==> src/rtl/reg_cmd_sequencer_pkg.sv <==
// rtl/reg_cmd_sequencer_pkg.sv - shared op codes, state encodings and strobe layout for the command sequencer
//
// Purpose: common definitions imported by reg_cmd_sequencer and reg_cmd_decode.
// Ports: none (package).
package reg_cmd_sequencer_pkg;

    localparam int DEF_DATA_W = 4;
    localparam int DEF_CNT_W  = 2;

    localparam logic [2:0] OP_NOP  = 3'd0;
    localparam logic [2:0] OP_CLR  = 3'd1;
    localparam logic [2:0] OP_LOAD = 3'd2;
    localparam logic [2:0] OP_INC  = 3'd3;
    localparam logic [2:0] OP_DEC  = 3'd4;
    localparam logic [2:0] OP_SHR  = 3'd5;
    localparam logic [2:0] OP_SHL  = 3'd6;
    localparam logic [2:0] OP_ROT  = 3'd7;

    typedef enum logic [1:0] {
        ST_IDLE = 2'd0,
        ST_EXEC = 2'd1,
        ST_DONE = 2'd2
    } state_e;

    // Bit positions inside the one-hot strobe vector {cl, ld, inc, dec, sr, sl}.
    localparam int NSTB   = 6;
    localparam int STB_CL = 5;
    localparam int STB_LD = 4;
    localparam int STB_IN = 3;
    localparam int STB_DE = 2;
    localparam int STB_SR = 1;
    localparam int STB_SL = 0;

    // Where the serial-in bit (ir/il) comes from.
    typedef enum logic [1:0] {
        SER_NONE = 2'd0,
        SER_FILL = 2'd1,
        SER_ROT  = 2'd2
    } ser_src_e;

    // CLR and LOAD always take a single step regardless of cmd_cnt.
    function automatic logic op_is_single(input logic [2:0] op);
        return (op == OP_CLR) || (op == OP_LOAD);
    endfunction

endpackage

==> src/rtl/reg_cmd_sequencer_decode.sv <==
// rtl/reg_cmd_sequencer_decode.sv - combinational op to one-hot strobe and serial source decode
//
// Purpose: maps a command op (and rotate direction) to the register strobe it drives.
// Ports:
//   op_i      command op code
//   fill_i    fill bit / rotate direction (0 right, 1 left)
//   strobe_o  one-hot {cl, ld, inc, dec, sr, sl}; all zero for NOP
//   ser_src_o source of ir/il for this op
module reg_cmd_decode
    import reg_cmd_sequencer_pkg::*;
(
    input  logic [2:0]      op_i,
    input  logic            fill_i,
    output logic [NSTB-1:0] strobe_o,
    output ser_src_e        ser_src_o
);

    always_comb begin
        strobe_o  = '0;
        ser_src_o = SER_NONE;
        case (op_i)
            OP_CLR:  strobe_o[STB_CL] = 1'b1;
            OP_LOAD: strobe_o[STB_LD] = 1'b1;
            OP_INC:  strobe_o[STB_IN] = 1'b1;
            OP_DEC:  strobe_o[STB_DE] = 1'b1;
            OP_SHR: begin
                strobe_o[STB_SR] = 1'b1;
                ser_src_o        = SER_FILL;
            end
            OP_SHL: begin
                strobe_o[STB_SL] = 1'b1;
                ser_src_o        = SER_FILL;
            end
            OP_ROT: begin
                // Rotate is a shift whose serial-in is the bit falling off the other end.
                if (fill_i) strobe_o[STB_SL] = 1'b1;
                else        strobe_o[STB_SR] = 1'b1;
                ser_src_o = SER_ROT;
            end
            default: ;
        endcase
    end

endmodule

==> src/rtl/reg_cmd_sequencer.sv <==
// rtl/reg_cmd_sequencer.sv - command sequencer expanding ops into timed register control strobes
//
// Purpose: accepts one command over valid/ready and drives the 4-bit shift/count register.
// Ports:
//   clk, rst_n                    clock, async active-low reset
//   cmd_valid/cmd_ready           command handshake
//   cmd_op/cmd_cnt/cmd_data/cmd_fill  command fields
//   reg_out                       register contents fed back (rotate)
//   cl, ld, inc, dec, sr, sl      one-hot register strobes
//   ir, il, in                    register serial-in bits and parallel data
//   busy, done                    status; done is a one-cycle pulse
module reg_cmd_sequencer
    import reg_cmd_sequencer_pkg::*;
#(
    parameter int DATA_W = DEF_DATA_W,
    parameter int CNT_W  = DEF_CNT_W
) (
    input  logic              clk,
    input  logic              rst_n,
    input  logic              cmd_valid,
    output logic              cmd_ready,
    input  logic [2:0]        cmd_op,
    input  logic [CNT_W-1:0]  cmd_cnt,
    input  logic [DATA_W-1:0] cmd_data,
    input  logic              cmd_fill,
    input  logic [DATA_W-1:0] reg_out,
    output logic              cl,
    output logic              ld,
    output logic              inc,
    output logic              dec,
    output logic              sr,
    output logic              sl,
    output logic              ir,
    output logic              il,
    output logic [DATA_W-1:0] in,
    output logic              busy,
    output logic              done
);

    localparam int STEP_W = CNT_W + 1;

    state_e             state_q;
    logic [STEP_W-1:0]  steps_q;
    logic [STEP_W-1:0]  steps_d;
    logic [STEP_W-1:0]  accept_steps;
    logic [NSTB-1:0]    stb_q;
    logic [DATA_W-1:0]  in_q;
    logic               ir_q;
    logic               il_q;
    logic               rot_q;
    logic               done_q;

    logic [NSTB-1:0]    dec_stb;
    ser_src_e           dec_src;

    reg_cmd_decode u_decode (
        .op_i      (cmd_op),
        .fill_i    (cmd_fill),
        .strobe_o  (dec_stb),
        .ser_src_o (dec_src)
    );

    always_comb begin
        steps_d      = steps_q - STEP_W'(1);
        accept_steps = op_is_single(cmd_op) ? STEP_W'(1)
                                            : STEP_W'({1'b0, cmd_cnt}) + STEP_W'(1);
    end

    always_ff @(posedge clk or negedge rst_n) begin
        if (!rst_n) begin
            state_q <= ST_IDLE;
            steps_q <= '0;
            stb_q   <= '0;
            in_q    <= '0;
            ir_q    <= 1'b0;
            il_q    <= 1'b0;
            rot_q   <= 1'b0;
            done_q  <= 1'b0;
        end else begin
            case (state_q)
                ST_IDLE: begin
                    done_q <= 1'b0;
                    if (cmd_valid) begin
                        if (cmd_op == OP_NOP) begin
                            state_q <= ST_DONE;
                            done_q  <= 1'b1;
                        end else begin
                            // The first step's strobes are registered here so they are
                            // already high in the cycle after the accepting edge.
                            state_q <= ST_EXEC;
                            steps_q <= accept_steps;
                            stb_q   <= dec_stb;
                            in_q    <= (cmd_op == OP_LOAD) ? cmd_data : '0;
                            ir_q    <= (dec_src == SER_FILL) & dec_stb[STB_SR] & cmd_fill;
                            il_q    <= (dec_src == SER_FILL) & dec_stb[STB_SL] & cmd_fill;
                            rot_q   <= (dec_src == SER_ROT);
                        end
                    end
                end
                ST_EXEC: begin
                    if (steps_q == STEP_W'(1)) begin
                        state_q <= ST_DONE;
                        steps_q <= '0;
                        stb_q   <= '0;
                        in_q    <= '0;
                        ir_q    <= 1'b0;
                        il_q    <= 1'b0;
                        rot_q   <= 1'b0;
                        done_q  <= 1'b1;
                    end else begin
                        steps_q <= steps_d;
                    end
                end
                default: begin
                    state_q <= ST_IDLE;
                    done_q  <= 1'b0;
                end
            endcase
        end
    end

    assign cl   = stb_q[STB_CL];
    assign ld   = stb_q[STB_LD];
    assign inc  = stb_q[STB_IN];
    assign dec  = stb_q[STB_DE];
    assign sr   = stb_q[STB_SR];
    assign sl   = stb_q[STB_SL];
    assign in   = in_q;
    // Rotate feeds back the live register value so each step sees the previous step's result.
    assign ir   = rot_q ? (stb_q[STB_SR] & reg_out[0])        : ir_q;
    assign il   = rot_q ? (stb_q[STB_SL] & reg_out[DATA_W-1]) : il_q;
    assign busy = (state_q != ST_IDLE);
    assign done = done_q;
    assign cmd_ready = (state_q == ST_IDLE);

endmodule

==> config.mk <==
export PLATFORM = ihp-sg13g2
export DESIGN_NAME = reg_cmd_sequencer
export DESIGN_NICKNAME = d
export VERILOG_FILES = /design/src/rtl/reg_cmd_sequencer_pkg.sv /design/src/rtl/reg_cmd_sequencer_decode.sv /design/src/rtl/reg_cmd_sequencer.sv
export SDC_FILE = /design/constraint.sdc
export NUM_CORES = 1
export LEC_CHECK = 0
export BUFFER_PORTS_ARGS = -buffer_cell sg13g2_buf_2
export CORE_AREA = 17 17 82 85
export CTS_BUF_LIST = sg13g2_buf_16
export CTS_CLUSTER_SIZE = 5
export DETAILED_ROUTE_END_ITERATION = 10
export DIE_AREA = 0 0 99 102
export MAX_ROUTING_LAYER = Metal4
export PLACE_DENSITY = 0.73
export SLEW_MARGIN = 10
export SYNTH_ARGS = -nofsm -noshare
export SYNTH_HDL_FRONTEND = slang
export SYNTH_SLANG_ARGS = --single-unit
==> constraint.sdc <==
create_clock -name clk -period 1.15 [get_ports clk]
set_input_delay 0.0575 -clock clk [delete_from_list [all_inputs] [get_ports clk]]
set_output_delay 0.0575 -clock clk [all_outputs]
set_load 0.005 [all_outputs]
# After elaboration in Yosys (flattened, before gate mapping)
# Index checks and enable logic that the tools add are counted.
# word_totals
register_bits	19
inputBits	17
out_inout_bits	15
wordCells	82
# classes
addsub	2
n_eq_ne	14
muxes	43
n_bitwise	6
n_reduce_logical	9
# ops
op	count
2-to-1 mux 1 bit	18
2-to-1 mux 6 bit	3
2-to-1 mux 4 bit	4
== test 3 bit, second input constant	4
2-to-1 mux 3 bit	4
one-hot mux 1 bit (2 select lines)	6
one-hot mux 6 bit (2 select lines)	1
one-hot mux 2 bit (2 select lines)	2
one-hot mux 4 bit (2 select lines)	1
bitwise AND 1 bit	6
== test 3 x 1 -> 1 bit, second input constant	2
== test 3 x 2 -> 1 bit, second input constant	2
2-to-1 mux 2 bit	3
inequality test 2 bit, second input constant	3
one-hot mux 3 bit (2 select lines)	1
== test 2 x 1 -> 1 bit, second input constant	2
AND reduction 4 bit	1
nonzero test 2 bit	2
adder 2 x 1 -> 3 bit, second input constant	1
zero test 3 bit	1
AND reduction 3 bit	1
subtractor 3 x 1 -> 3 bit, second input constant	1
== test 2 bit, second input constant	1
zero test 2 bit	1
other kinds (3)	3

# Longest topological paths before layout
# Gate-level depths: netlist (run 1).
# logic_depth
word_depth	9
ltp_mapped	6
ltp_nobuf	5

# Hierarchy
# Synthesis (run 1) repeated with hierarchy kept, for this count alone.
# hier_totals
cells_unflattened	112
area_unflattened_um2	1888.8
# modules_own_cells
module	n_inst	cells_each	area_each_um2
reg_cmd_sequencer	1	98	1760.0
reg_cmd_decode	1	14	128.8

# Worst setup path before layout (run 1)
# OpenSTA, ideal clock, no wires.
# synth_timing
kind	reg2reg
start	register state_q[0]
end	register stb_q[4]
arrival_ps	897
required_time_ps	1028
slack_ps	131
path_stages_with_launch	6
period_less_slack_ps	1019
path_cell_list	dfrbpq_1 or2_1 inv_1 a22oi_1 buf_8 mux2_1
# synth_via
elab_chain_len	3
elab_cells_between_ends	8
classes_between	eq/ne: 4; mux: 1; reduce/logical: 3
# synth_lines
element	line_no	source
start: declaration	reg_cmd_sequencer.sv:42	state_e state_q;
start signal: assignment	reg_cmd_sequencer.sv:71	state_q <= ST_IDLE;
start signal: assignment	reg_cmd_sequencer.sv:85	state_q <= ST_DONE;
start signal: assignment	reg_cmd_sequencer.sv:90	state_q <= ST_EXEC;
zero test 2 bit (*)	n/a	
named net cmd_ready	reg_cmd_sequencer.sv:21	output logic cmd_ready,
inequality test 2 bit (no source line) / nonzero test 2 bit (equally long branches)	n/a	
AND reduction 4 bit (no source line)	n/a	
end signal: assignment	reg_cmd_sequencer.sv:92	stb_q <= dec_stb;
end: declaration	reg_cmd_sequencer.sv:46	logic [NSTB-1:0] stb_q;
# Mark *: on every way through the listed nets, which the timed path passes. The rest lies on a longest branch.
# A chain may end at the register's enable or synchronous reset.

# Final worst setup path (run 1)
# layout_timing
start	register state_q[1]
end	register stb_q[4]
# layout_via
elab_chain_len	3
elab_cells_between_ends	8
classes_between	eq/ne: 4; mux: 1; reduce/logical: 3
# layout_lines
element	line_no	source
== test 2 x 1 -> 1 bit / zero test 2 bit (equally long branches)	reg_cmd_sequencer.sv:80	case (state_q)
inequality test 2 bit (no source line) / nonzero test 2 bit (equally long branches)	n/a	
AND reduction 4 bit (no source line)	n/a	
# Several ways; a longest one is shown, not always the timed one.

==> results of run 1 <==
-- power groups by stage --
stage | clock (uW) | sequential [uW] | combinational (uW)
after floorplan | 0 | 1300 | 514
after global placement | 0 | 1320 | 732
after detailed placement | 0 | 1330 | 763
after CTS | 853 | 1320 | 772
after global routing | 889 | 1340 | 860
final | 848 | 1320 | 771
-- path summary, 6_finish.rpt --
check | startpoint | to | slack, ns | depth (start not counted)
max | state_q[1]$_DFFE_PN0P_ | stb_q[4]$_DFFE_PN0P_ | 0.10 | 5
min | cmd_valid | state_q[1]$_DFFE_PN0P_ | 0.13 | 3
max reg2reg | state_q[1]$_DFFE_PN0P_ | stb_q[4]$_DFFE_PN0P_ | 0.10 | 5
min reg2reg | il_q$_DFFE_PN0P_ | il_q$_DFFE_PN0P_ | 0.31 | 1
max in group asynchronous | rst_n | state_q[1]$_DFFE_PN0P_ | 0.68 | 2
min in group asynchronous | rst_n | in[2]$_DFFE_PN0P_ | 0.16 | 1
-- critical path, delay by kind of cell (launching register included) --
family | cells | cell delay, ns
buffers and inverters | 2 | 0.25
flip-flops | 1 | 0.24
multiplexers | 1 | 0.17
AO/OA/AOI/OAI | 1 | 0.15
AND/OR/NAND/NOR | 1 | 0.13
-- per-stage QoR --
stage	std cells	hold slack (ns)	setup slack (ns)	utilization	instance area (sq um)
finish	140	0.129	0.101	0.564	2330
global route	140	0.143	0.00996	0.564	2330
CTS	140	0.126	0.0788	0.563	2330
detailed placement	134	0.265	0.0883	0.507	2090
global placement	134	0.262	0.120	0.507	2090
floorplan	97	0.155	0.131	-	1830
-- cell usage after synthesis --
cell	instances
sg13g2_nor3_1	5
sg13g2_nor2_1	2
sg13g2_buf_16	1
sg13g2_nor3_2	2
sg13g2_a21oi_1	4
sg13g2_and2_1	4
sg13g2_a22oi_1	1
sg13g2_o21ai_1	5
sg13g2_mux2_2	3
sg13g2_dfrbpq_1	19
sg13g2_buf_8	1
sg13g2_mux2_1	10
sg13g2_a21o_1	2
sg13g2_nand2b_1	1
sg13g2_nand3b_1	2
sg13g2_nor2b_2	1
sg13g2_a221oi_1	1
sg13g2_nand3_1	9
sg13g2_nand2_1	5
sg13g2_xor2_1	2
sg13g2_inv_1	9
sg13g2_nor2b_1	1
sg13g2_nor4_1	4
sg13g2_or2_1	3
-- routing by layer --
layer,wire length (microns),GRT usage
Metal4,52,0
Metal3,1510,0.0751
Metal2,1910,0.137
Metal5,0,-
-- repair_timing --
item,CTS,global route
setup endpoints to repair,0,6
gates resized for setup,0,1
hold buffers,0,0
-- final cells by class --
class | instances | share of cell area
clock buffer | 5 | 0.0973
clock inverter | 1 | 0.00233
inverter | 9 | 0.0210
multi-input combinational | 67 | 0.333
sequential | 19 | 0.399
timing repair buffer | 39 | 0.147
-- state kept, by name, summed over array words and instances (netlist names) --
register and cells:
il_q 1, state_q 2, steps_q 3, in 4, stb_q 6, rot_q 1, ir_q 1, done 1
-- kinds of logic (layout without fill, tap and decap cells) --
group | count (synthesis) | after routing
buf+inv | 11 | 54
mux | 13 | 13
xor+xnor | 2 | 2
compound gates | 13 | 13
simple gates | 39 | 39
flops | 19 | 19
==> results.md, run 1 <==
* Largest cells by area after synthesis: sg13g2_dfrbpq_1 (51%), sg13g2_mux2_1 (9.9%), sg13g2_nand3_1 (4.5%), sg13g2_mux2_2 (3.3%), sg13g2_inv_1 (2.7%)
* Area of combinational cells with multiple inputs at 777 sq um
* Total via count after detailed routing at 828
* Number of placement rows at 17
* Setup TNS at 0 ns
* Share of the cycle needed by the critical path after routing at 0.913
* Initial standard-cell utilization of the core at 0.442
* Proportion of synthesized chip area in sequential cells at 0.510
* Sequential cell area at 931 sq um
* Crit path DAT at 1.06 ns
* Clock share of power at 0.289
* Initial antenna violation count at 0
* CTS buffer count at 5
* Simple-gate share of the synthesized area at 0.205
* Category of the critical setup timing path: register to register
* Count of H-tree levels built during CTS at 2
* Post-synthesis instance area at 1830 sq um
* Die H at 102 microns
* Final count of hold timing violations at 0
* Setup repair after global routing missed its margin: false
* Number of warning messages in the yosys log at 1
* Standard cell core area at 4130 sq um
* Maximum number of pins on one net before global-route repair at 9
* Number of violations of the max-capacitance limit at 0
* Fraction of the mapped netlist area in compound gates at 0.0725
* Shortest period the worst path allows at 1.05 ns
* Net Sw Power at 667 uW
* GRT Resource Usage Total at 0.0710
* Portion of synthesized cell area occupied by the leading cell type at 0.510
* Delay of the slowest cell on the worst path at 0.24 ns
* Number of distinct library cells after synthesis at 24
* Proportion of synthesized area in mux cells at 0.132
* Global-route wire length before repair at 5660 microns
* Max-fanout violation count at 0
* Relative contribution of combinational cells to total power at 0.263
* Fraction of power spent switching nets at 0.227
* Critical path capture point type: register
* Nets@finish at 158
* Post-synthesis cell count at 97
* Number of antenna cells inserted at 0
* DP HPWL at 2790 microns
* Most frequent cells in the layout: sg13g2_buf_2 (29), sg13g2_dfrbpq_1 (19), sg13g2_inv_1 (10), sg13g2_mux2_1 (10)
* Grt ovf at 0
* TritonCTS sink count at 19
* Well-tap cell count at 0
* P_int at 2270 uW
* Overall Power at 2940 uW
* Synthesis-stage register bit count at 19
* Weighted congestion reported at the end of routability-driven placement at 0.619
* Skew final at 0.00112 ns
* Cells along the critical path: or2_1, inv_1, a22oi_1, buf_4, mux2_1
* Die Width at 99 microns
* Worst Max-Slew Pin Slew at 0.244 ns
* Post-synth net total at 114
* DIE AREA at 10,100 sq um
* Clk root buf: sg13g2_buf_16
* Top fanout value on the critical path at 8
* Proportion of layout cells with a drive suffix above 1 at 0.293
* CTS tree: built
* Maximum root-to-sink buffer count at 2
* Mean area per synthesized cell at 18.8 sq um
* Fraction of power consumed by sequential logic at 0.449
* Worst voltage drop across the vdd grid at 8.16 mV
* # setup viols final at 0
* Number of filler instances in the final layout at 238
* Post-synthesis share of cell area spent on xor and xnor gates at 0.0159
* Max Freq at 953 MHz
* Number of routed nets with antenna violations at 0
* Cell type with the highest aggregate area in the netlist: sg13g2_dfrbpq_1
* Ratio of total power to cell area at 1260 nW/um^2
* Wirelength, routed at 3480 microns
* Wirelength per Cell at 24.8 microns
* Data required time of the critical path at 1.16 ns
* Area Overhead vs Synth at 27.7%
* Vias per Instance at 5.91
* Number of buffers added for setup after CTS at 0
* Commonest non-fill, non-tap cell in the layout: sg13g2_buf_2
* Main combinational cell family by area after synthesis: simple AND/OR/NAND/NOR gates
* Worst Hold Class: primary input to register
* Number of search-and-repair iterations in the first detailed-routing pass at 4
* Worst max-slew margin expressed relative to the limit at 0.903
* Remaining DRCs at 0
* Via count of the first global-routing pass at 891
* Slew Limit Fails at 0
* Outcome: finished, final reports clean
* Insertion delay of the later-clocked pin in the worst-skew pair at 0.13 ns
* Initial DRC Count at 38
* Number of primary I/O pins at 32
* Critical Path Slowest Stage Cell: sg13g2_dfrbpq_1
* CTS clk-pin slew, worst paths at 0.02 ns
* Port bufs at 29
* Crit path launch type: register
* Static leakage power at 0.129 uW
No activity file was read; power rests on OpenSTA's default activity.
==> run 2: changes to the inputs <==
Settings changed: RECOVER_POWER set to 100, SLEW_MARGIN 10 to not set.
==> run 2 against run 1 <==
Effect of this change:
- sequential cell count stayed put
- total power is 1.5% lower
- sequential share of layout area is 0.57 points higher
- largest power group unchanged
- critical path depth stayed put
- utilization is 0.79 points lower
- wire length is 0.40% lower
- final area is 1.4% lower
- clock skew hardly changed
- largest cell class unchanged
- combinational power is 5.2% lower
- global-route usage stayed put
- register-to-register slack hardly changed
- setup slack better by 0.011 ns
==> results.md, run 2 (synthesis gave the netlist of run 1 again) <==
* Area Overhead vs Synth at 25.9%
* CTS tree: built
* CTS buffer count at 5
* Min setup slack post-route at 0.112 ns
* Register containing the most flip-flops in the final layout: stb_q
* Cells along the critical path: or2_1, inv_1, a22oi_1, buf_4, mux2_1
* Initial DRC Count at 27
* Max Freq at 963 MHz
* Well-tap cell count at 0
* Data required time of the critical path at 1.16 ns
* Nets@finish at 158
* Critical path capture point type: register
* Shortest period the worst path allows at 1.04 ns
* TritonCTS sink count at 19
* Wirelength, routed at 3460 microns
* Port bufs at 29
* Clock share of power at 0.293
* Insertion delay of the later-clocked pin in the worst-skew pair at 0.13 ns
* Most frequent cells in the layout: sg13g2_buf_1 (25), sg13g2_dfrbpq_1 (19), sg13g2_buf_2 (13), sg13g2_inv_1 (10), sg13g2_mux2_1 (10)
* Ratio of total power to cell area at 1260 nW/um^2
* Standard cell core area at 4130 sq um
* Initial antenna violation count at 0
* Commonest non-fill, non-tap cell in the layout: sg13g2_buf_1
* Fraction of power consumed by sequential logic at 0.454
* Maximum number of pins on one net before global-route repair at 9
* Wirelength per Cell at 24.7 microns
* Skew final at 0.00109 ns
* Max-fanout violation count at 0
* Net Sw Power at 663 uW
* Outcome: finished, final reports clean
* # setup viols final at 0
* Number of hold buffers added after CTS at 0
* Number of primary I/O pins at 32
* Flip-flop count of the largest register after layout at 6
* Number of buffers added for setup after CTS at 0
* Number of search-and-repair iterations in the first detailed-routing pass at 4
* Remaining DRCs at 0
* Crit path DAT at 1.05 ns
* Via count of the first global-routing pass at 891
* Initial standard-cell utilization of the core at 0.442
* Count of H-tree levels built during CTS at 2
* Critical Path Slowest Stage Cell: sg13g2_dfrbpq_1
* Grt ovf at 0
* Category of the critical setup timing path: register to register
* Pre-CTS setup slack at 0.0883 ns
* Delay of the slowest cell on the worst path at 0.23 ns
* Final count of hold timing violations at 0
* Worst Max-Slew Pin Slew at 0.245 ns
* Global-route wire length before repair at 5660 microns
* Slew Limit Fails at 0
* Clk root buf: sg13g2_buf_16
* DP HPWL at 2790 microns
* Die H at 102 microns
* Number of antenna cells inserted at 0
* Static leakage power at 0.129 uW
* P_int at 2230 uW
* Weighted congestion reported at the end of routability-driven placement at 0.619
* Maximum root-to-sink buffer count at 2
* Number of routed nets with antenna violations at 0
* Share of the cycle needed by the critical path after routing at 0.903
* Total via count after detailed routing at 817
* Top fanout value on the critical path at 8
* Number of placement rows at 17
* Worst Hold Class: primary input to register
* Number of violations of the max-capacitance limit at 0
* Fraction of power spent switching nets at 0.229
* DIE AREA at 10,100 sq um
* Vias per Instance at 5.84
* Setup repair after global routing missed its margin: false
* Proportion of layout cells with a drive suffix above 1 at 0.171
* Cts repair resizes at 0
* Worst max-slew margin expressed relative to the limit at 0.902
* Worst voltage drop across the vdd grid at 9.59 mV
* CTS clk-pin slew, worst paths at 0.02 ns
* Die Width at 99 microns
* Crit path launch type: register
* Relative contribution of combinational cells to total power at 0.253
* GRT Resource Usage Total at 0.0710
* Setup TNS at 0 ns
==> run 2: cell count changes in the layout (fill, tap and decap cells not counted) <==
cell	before	now
sg13g2_buf_1	9	25
sg13g2_buf_2	29	13
sg13g2_nor2b_1	1	2
sg13g2_nor2b_2	1	0
==> run 2: power groups by stage <==
stage          clock [uW]  sequential [uW]  combinational (uW)
6_report              848             1320                 731
5_1_grt               889             1340                 819
4_1_cts               853             1320                 772
3_5_place_dp            0             1330                 763
3_3_place_gp            0             1320                 732
2_1_floorplan           0             1300                 514
==> run 2: metrics by stage <==
step           hold WS [ns]  utilization  total power, uW  std cells  cell area, sq um
2_1_floorplan         0.155            -             1820         97              1830
3_3_place_gp          0.262        0.507             2050        134              2090
3_5_place_dp          0.265        0.507             2090        134              2090
4_1_cts               0.126        0.563             2950        140              2330
5_1_grt               0.143        0.556             3050        140              2300
6_report              0.129        0.556             2890        140              2300
==> run 2: per-layer routing <==
metal   up-vias  track usage  wire, microns
Metal5        -            -              0
Metal4        0            0             45
Metal3       11       0.0751           1500
Metal2      359        0.137           1910
Metal1      447            -              -
==> run 2: worst paths after layout <==
path	start	endpoint	slack [ns]	cells past startpoint
worst max-delay path	state_q[1]$_DFFE_PN0P_	stb_q[4]$_DFFE_PN0P_	0.11	5
worst min-delay path	cmd_valid	state_q[1]$_DFFE_PN0P_	0.13	3
worst max register to register	state_q[1]$_DFFE_PN0P_	stb_q[4]$_DFFE_PN0P_	0.11	5
worst min register to register	il_q$_DFFE_PN0P_	il_q$_DFFE_PN0P_	0.31	1
max in group asynchronous	rst_n	state_q[1]$_DFFE_PN0P_	0.60	2
min in group asynchronous	rst_n	in[1]$_DFFE_PN0P_	0.24	1
==> run 2: area by class of cell <==
| type | count | area [sq um] |
|---|---|---|
| sequential | 19 | 931 |
| fill | 245 | 1830 |
| multi-input combinational | 67 | 773 |
| timing repair buffer | 39 | 314 |
| clock buffer | 5 | 227 |
| clock inverter | 1 | 5.44 |
| inverter | 9 | 49.0 |
==> run 2: critical path: cells and delay by family, from the launching register on <==
kind                   cells  cell delay, ns
AO/OA/AOI/OAI              1            0.15
flip-flops                 1            0.23
buffers and inverters      2            0.25
AND/OR/NAND/NOR            1            0.13
multiplexers               1            0.17
==> run 3: changes to the inputs <==
Settings changed: CORE_AREA 17 17 82 85 to 17 17 83 86, DIE_AREA 0 0 99 102 to 0 0 100 103, PLACE_DENSITY 0.73 to 0.75, SYNTH_HIERARCHICAL set to 1.
Clock period 1.15 ns to 0.9 ns, I/O delays scaled along.
==> run 3 against run 2 <==
Effect of this change:
- the run now ends with negative setup slack unresolved
- clock skew is 0.0014 ns higher
- global-route usage up 0.32 points
- total power rose by 38%
==> results.md, run 3 <==
* Min setup slack post-route at -0.0362 ns
* Flip-flop count of the largest register after layout at 6
* Insertion delay of the later-clocked pin in the worst-skew pair at 0.13 ns
* Maximum root-to-sink buffer count at 2
* Category of the critical setup timing path: register to register
* Metal2 wire length at 2160 microns
* Ys flop type: sg13g2_dfrbpq_1
* Buffering stage count on the worst path with inverters included at 3
* # placed instances at 158
* DIE AREA at 10,300 sq um
* Proportion of synthesized chip area in sequential cells at 0.493
* Worst Max-Slew Pin Slew at 0.211 ns
* Outcome: finished, violations left
* Skew final at 0.00252 ns
* Slew Limit Fails at 0
* Weighted congestion reported at the end of routability-driven placement at 0.637
* Worst Hold Class: primary input to register
* Die Width at 100 microns
* Vias per Instance at 5.22
* Worst max-slew margin expressed relative to the limit at 0.916
* Wirelength, routed at 3750 microns
* Initial standard-cell utilization of the core at 0.450
* Final non-filler cell area at 2630 sq um
* Number of non-filler instances in the completed layout at 178
* Most frequent cells in the layout: sg13g2_buf_1 (36), sg13g2_buf_2 (21), sg13g2_dfrbpq_1 (18), sg13g2_inv_1 (17), sg13g2_mux2_1 (14)
* Instance area after placement at 2300 sq um
* DP HPWL at 2900 microns
* Post-synthesis cell count at 112
* Critical path capture point type: register
* Count of H-tree levels built during CTS at 2
* Final count of hold timing violations at 0
* Register containing the most flip-flops in the final layout: stb_q
* Mean area per synthesized cell at 16.9 sq um
* # setup viols final at 17
* Portion of synthesized cell area occupied by the leading cell type at 0.493
* Wirelength per Cell at 21.1 microns
* Crit-path leading delay family: simple AND/OR/NAND/NOR gates
* Number of violations of the max-capacitance limit at 0
* Max-fanout violation count at 0
* Grt ovf at 0
* Crit path launch type: register
* Cell type with the highest aggregate area in the netlist: sg13g2_dfrbpq_1
* GRT Resource Usage Total at 0.0742
* Area Overhead vs Synth at 39.1%
* Wire length on Metal3 at 1490 microns
* Number of hold buffers added after CTS at 0
* Top cell by count, worst path: sg13g2_buf_1
* Number of routed nets with antenna violations at 0
* Total via count after detailed routing at 929
* Ratio of total power to cell area at 1520 nW/um^2
* Number of search-and-repair iterations in the first detailed-routing pass at 4
* Crit path DAT at 0.94 ns
* Violations in the final reports: negative setup slack
* Post-synth net total at 129
* CTS clk-pin slew, worst paths at 0.02 ns
* Global-route wire length before repair at 6000 microns
* Number of antenna cells inserted at 0
* Largest cells by area after synthesis: sg13g2_dfrbpq_1 (49%), sg13g2_mux2_1 (13%), sg13g2_inv_1 (4.3%), sg13g2_nand3_1 (4.3%), sg13g2_nor2_1 (4.2%)
* Standard cell core area at 4190 sq um
* Max Freq at 1070 MHz
* Worst reg2reg setup slack at -0.04 ns
* Static leakage power at 0.113 uW
* Setup TNS at -0.243 ns
* Proportion of layout cells with a drive suffix above 1 at 0.202
* CTS tree: built
* Number of warning messages in the yosys log at 4
* Number of primary I/O pins at 32
* Die H at 103 microns
* TritonCTS sink count at 19
* Initial antenna violation count at 0
* Maximum number of pins on one net before global-route repair at 9
* Setup repair after global routing missed its margin: true
* Well-tap cell count at 0
* Synth cell count leaders: sg13g2_dfrbpq_1 (19), sg13g2_inv_1 (15), sg13g2_mux2_1 (14), sg13g2_nor2_1 (11), sg13g2_nand3_1 (9)
* CTS buffer count at 5
* Dominant cell by count in the synthesized netlist: sg13g2_dfrbpq_1
* Clk root buf: sg13g2_buf_16
* Delay of the slowest cell on the worst path at 0.20 ns
* Port bufs at 29
* Number of filler instances in the final layout at 236
* Nets@finish at 194
* Post-synthesis instance area at 1890 sq um
* Critical Path Slowest Stage Cell: sg13g2_dfrbpq_2
* Cells along the critical path: buf_1, buf_1, or2_1, inv_2, nand3b_1, nand2b_1, nand3_1
* Number of distinct library cells after synthesis at 24
* Commonest non-fill, non-tap cell in the layout: sg13g2_buf_1
* Number of placement rows at 17
* Remaining DRCs at 0
* Synthesis-stage register bit count at 19
* Initial DRC Count at 42
* Top fanout value on the critical path at 5
* Shortest period the worst path allows at 0.936 ns
* Data required time of the critical path at 0.91 ns
* Metal4 layer wire length in the routed design at 100 microns
* Via count of the first global-routing pass at 984
* Share of the cycle needed by the critical path after routing at 1.04
* Worst voltage drop across the vdd grid at 9.26 mV
==> run 3: cell types whose count changed after synthesis, moves of 2 or more <==
cell	previous run	this run
sg13g2_nor2_1	2	11
sg13g2_inv_1	9	15
sg13g2_mux2_1	10	14
sg13g2_and2_1	4	7
sg13g2_mux2_2	3	0
sg13g2_nand2_1	5	2
sg13g2_nor4_1	4	1
sg13g2_a21o_1	2	0
sg13g2_nand2b_1	1	3
sg13g2_nor3_1	5	7
==> run 3: routing by layer <==
layer | vias up | part of all wire | GRT usage
Metal3 | 15 | 0.40 | 0.0738
Metal1 | 522 | - | -
Metal2 | 392 | 0.57 | 0.149
Metal5 | - | 0 | -
Metal4 | 0 | 0.027 | 0
==> run 3: layout make-up <==
class | instances | area, sq um | area share
sequential | 19 | 933 | 0.355
multi-input combinational | 77 | 869 | 0.331
timing repair buffer | 59 | 499 | 0.190
clock buffer | 5 | 227 | 0.0863
inverter | 15 | 83.5 | 0.0318
clock inverter | 3 | 16.3 | 0.00622
==> run 3: cell families (layout without fill, tap and decap cells) <==
group / after synthesis / in the layout / share of synthesized area
mux: 14 / 14 / 0.134
xor+xnor: 3 / 3 / 0.0231
simple gates: 51 / 51 / 0.248
flops: 19 / 19 / 0.493
buf+inv: 16 / 82 / 0.0557
compound gates: 9 / 9 / 0.0461
==> run 3: tightest hold or removal path: cells and delay by family <==
family,cells,cell delay (ns)
AND/OR/NAND/NOR,2,0.11
buffers and inverters,1,0.07
==> run 3: per-stage QoR <==
step	total power, uW	setup slack, ns	hold slack (ns)	utilization
floorplan	2330	-0.0368	0.142	-
global placement	2720	-0.0162	0.258	0.547
detailed placement	2770	-0.0655	0.263	0.547
CTS	3960	-0.0619	0.117	0.622
global route	4180	-0.0944	0.149	0.626
finish	3980	-0.0362	0.124	0.626
==> run 3: worst paths after layout <==
kind,from,end,cells after the start
worst max-delay path,state_q[0]$_DFFE_PN0P_,steps_q[1]$_DFFE_PN0P_,7
worst min-delay path,cmd_cnt[1],steps_q[2]$_DFFE_PN0P_,3
worst max register to register,state_q[0]$_DFFE_PN0P_,steps_q[1]$_DFFE_PN0P_,7
worst min register to register,in[1]$_DFFE_PN0P_,in[1]$_DFFE_PN0P_,1
max in group asynchronous,rst_n,stb_q[5]$_DFFE_PN0P_,2
min in group asynchronous,rst_n,in[0]$_DFFE_PN0P_,1
==> run 3: repair_timing <==
item / in CTS / in global routing
endpoints found under the setup margin: 12 / 18
setup buffers: 8 / 8
resized for setup: 2 / 6
pin swaps: 4 / 6
==> run 3: where the power goes <==
group          internal (uW)  total (uW)  switching (uW)
Combinational            712        1230             513
Clock                    817        1090             277
Sequential              1550        1660             118
Total                   3080        3980             908
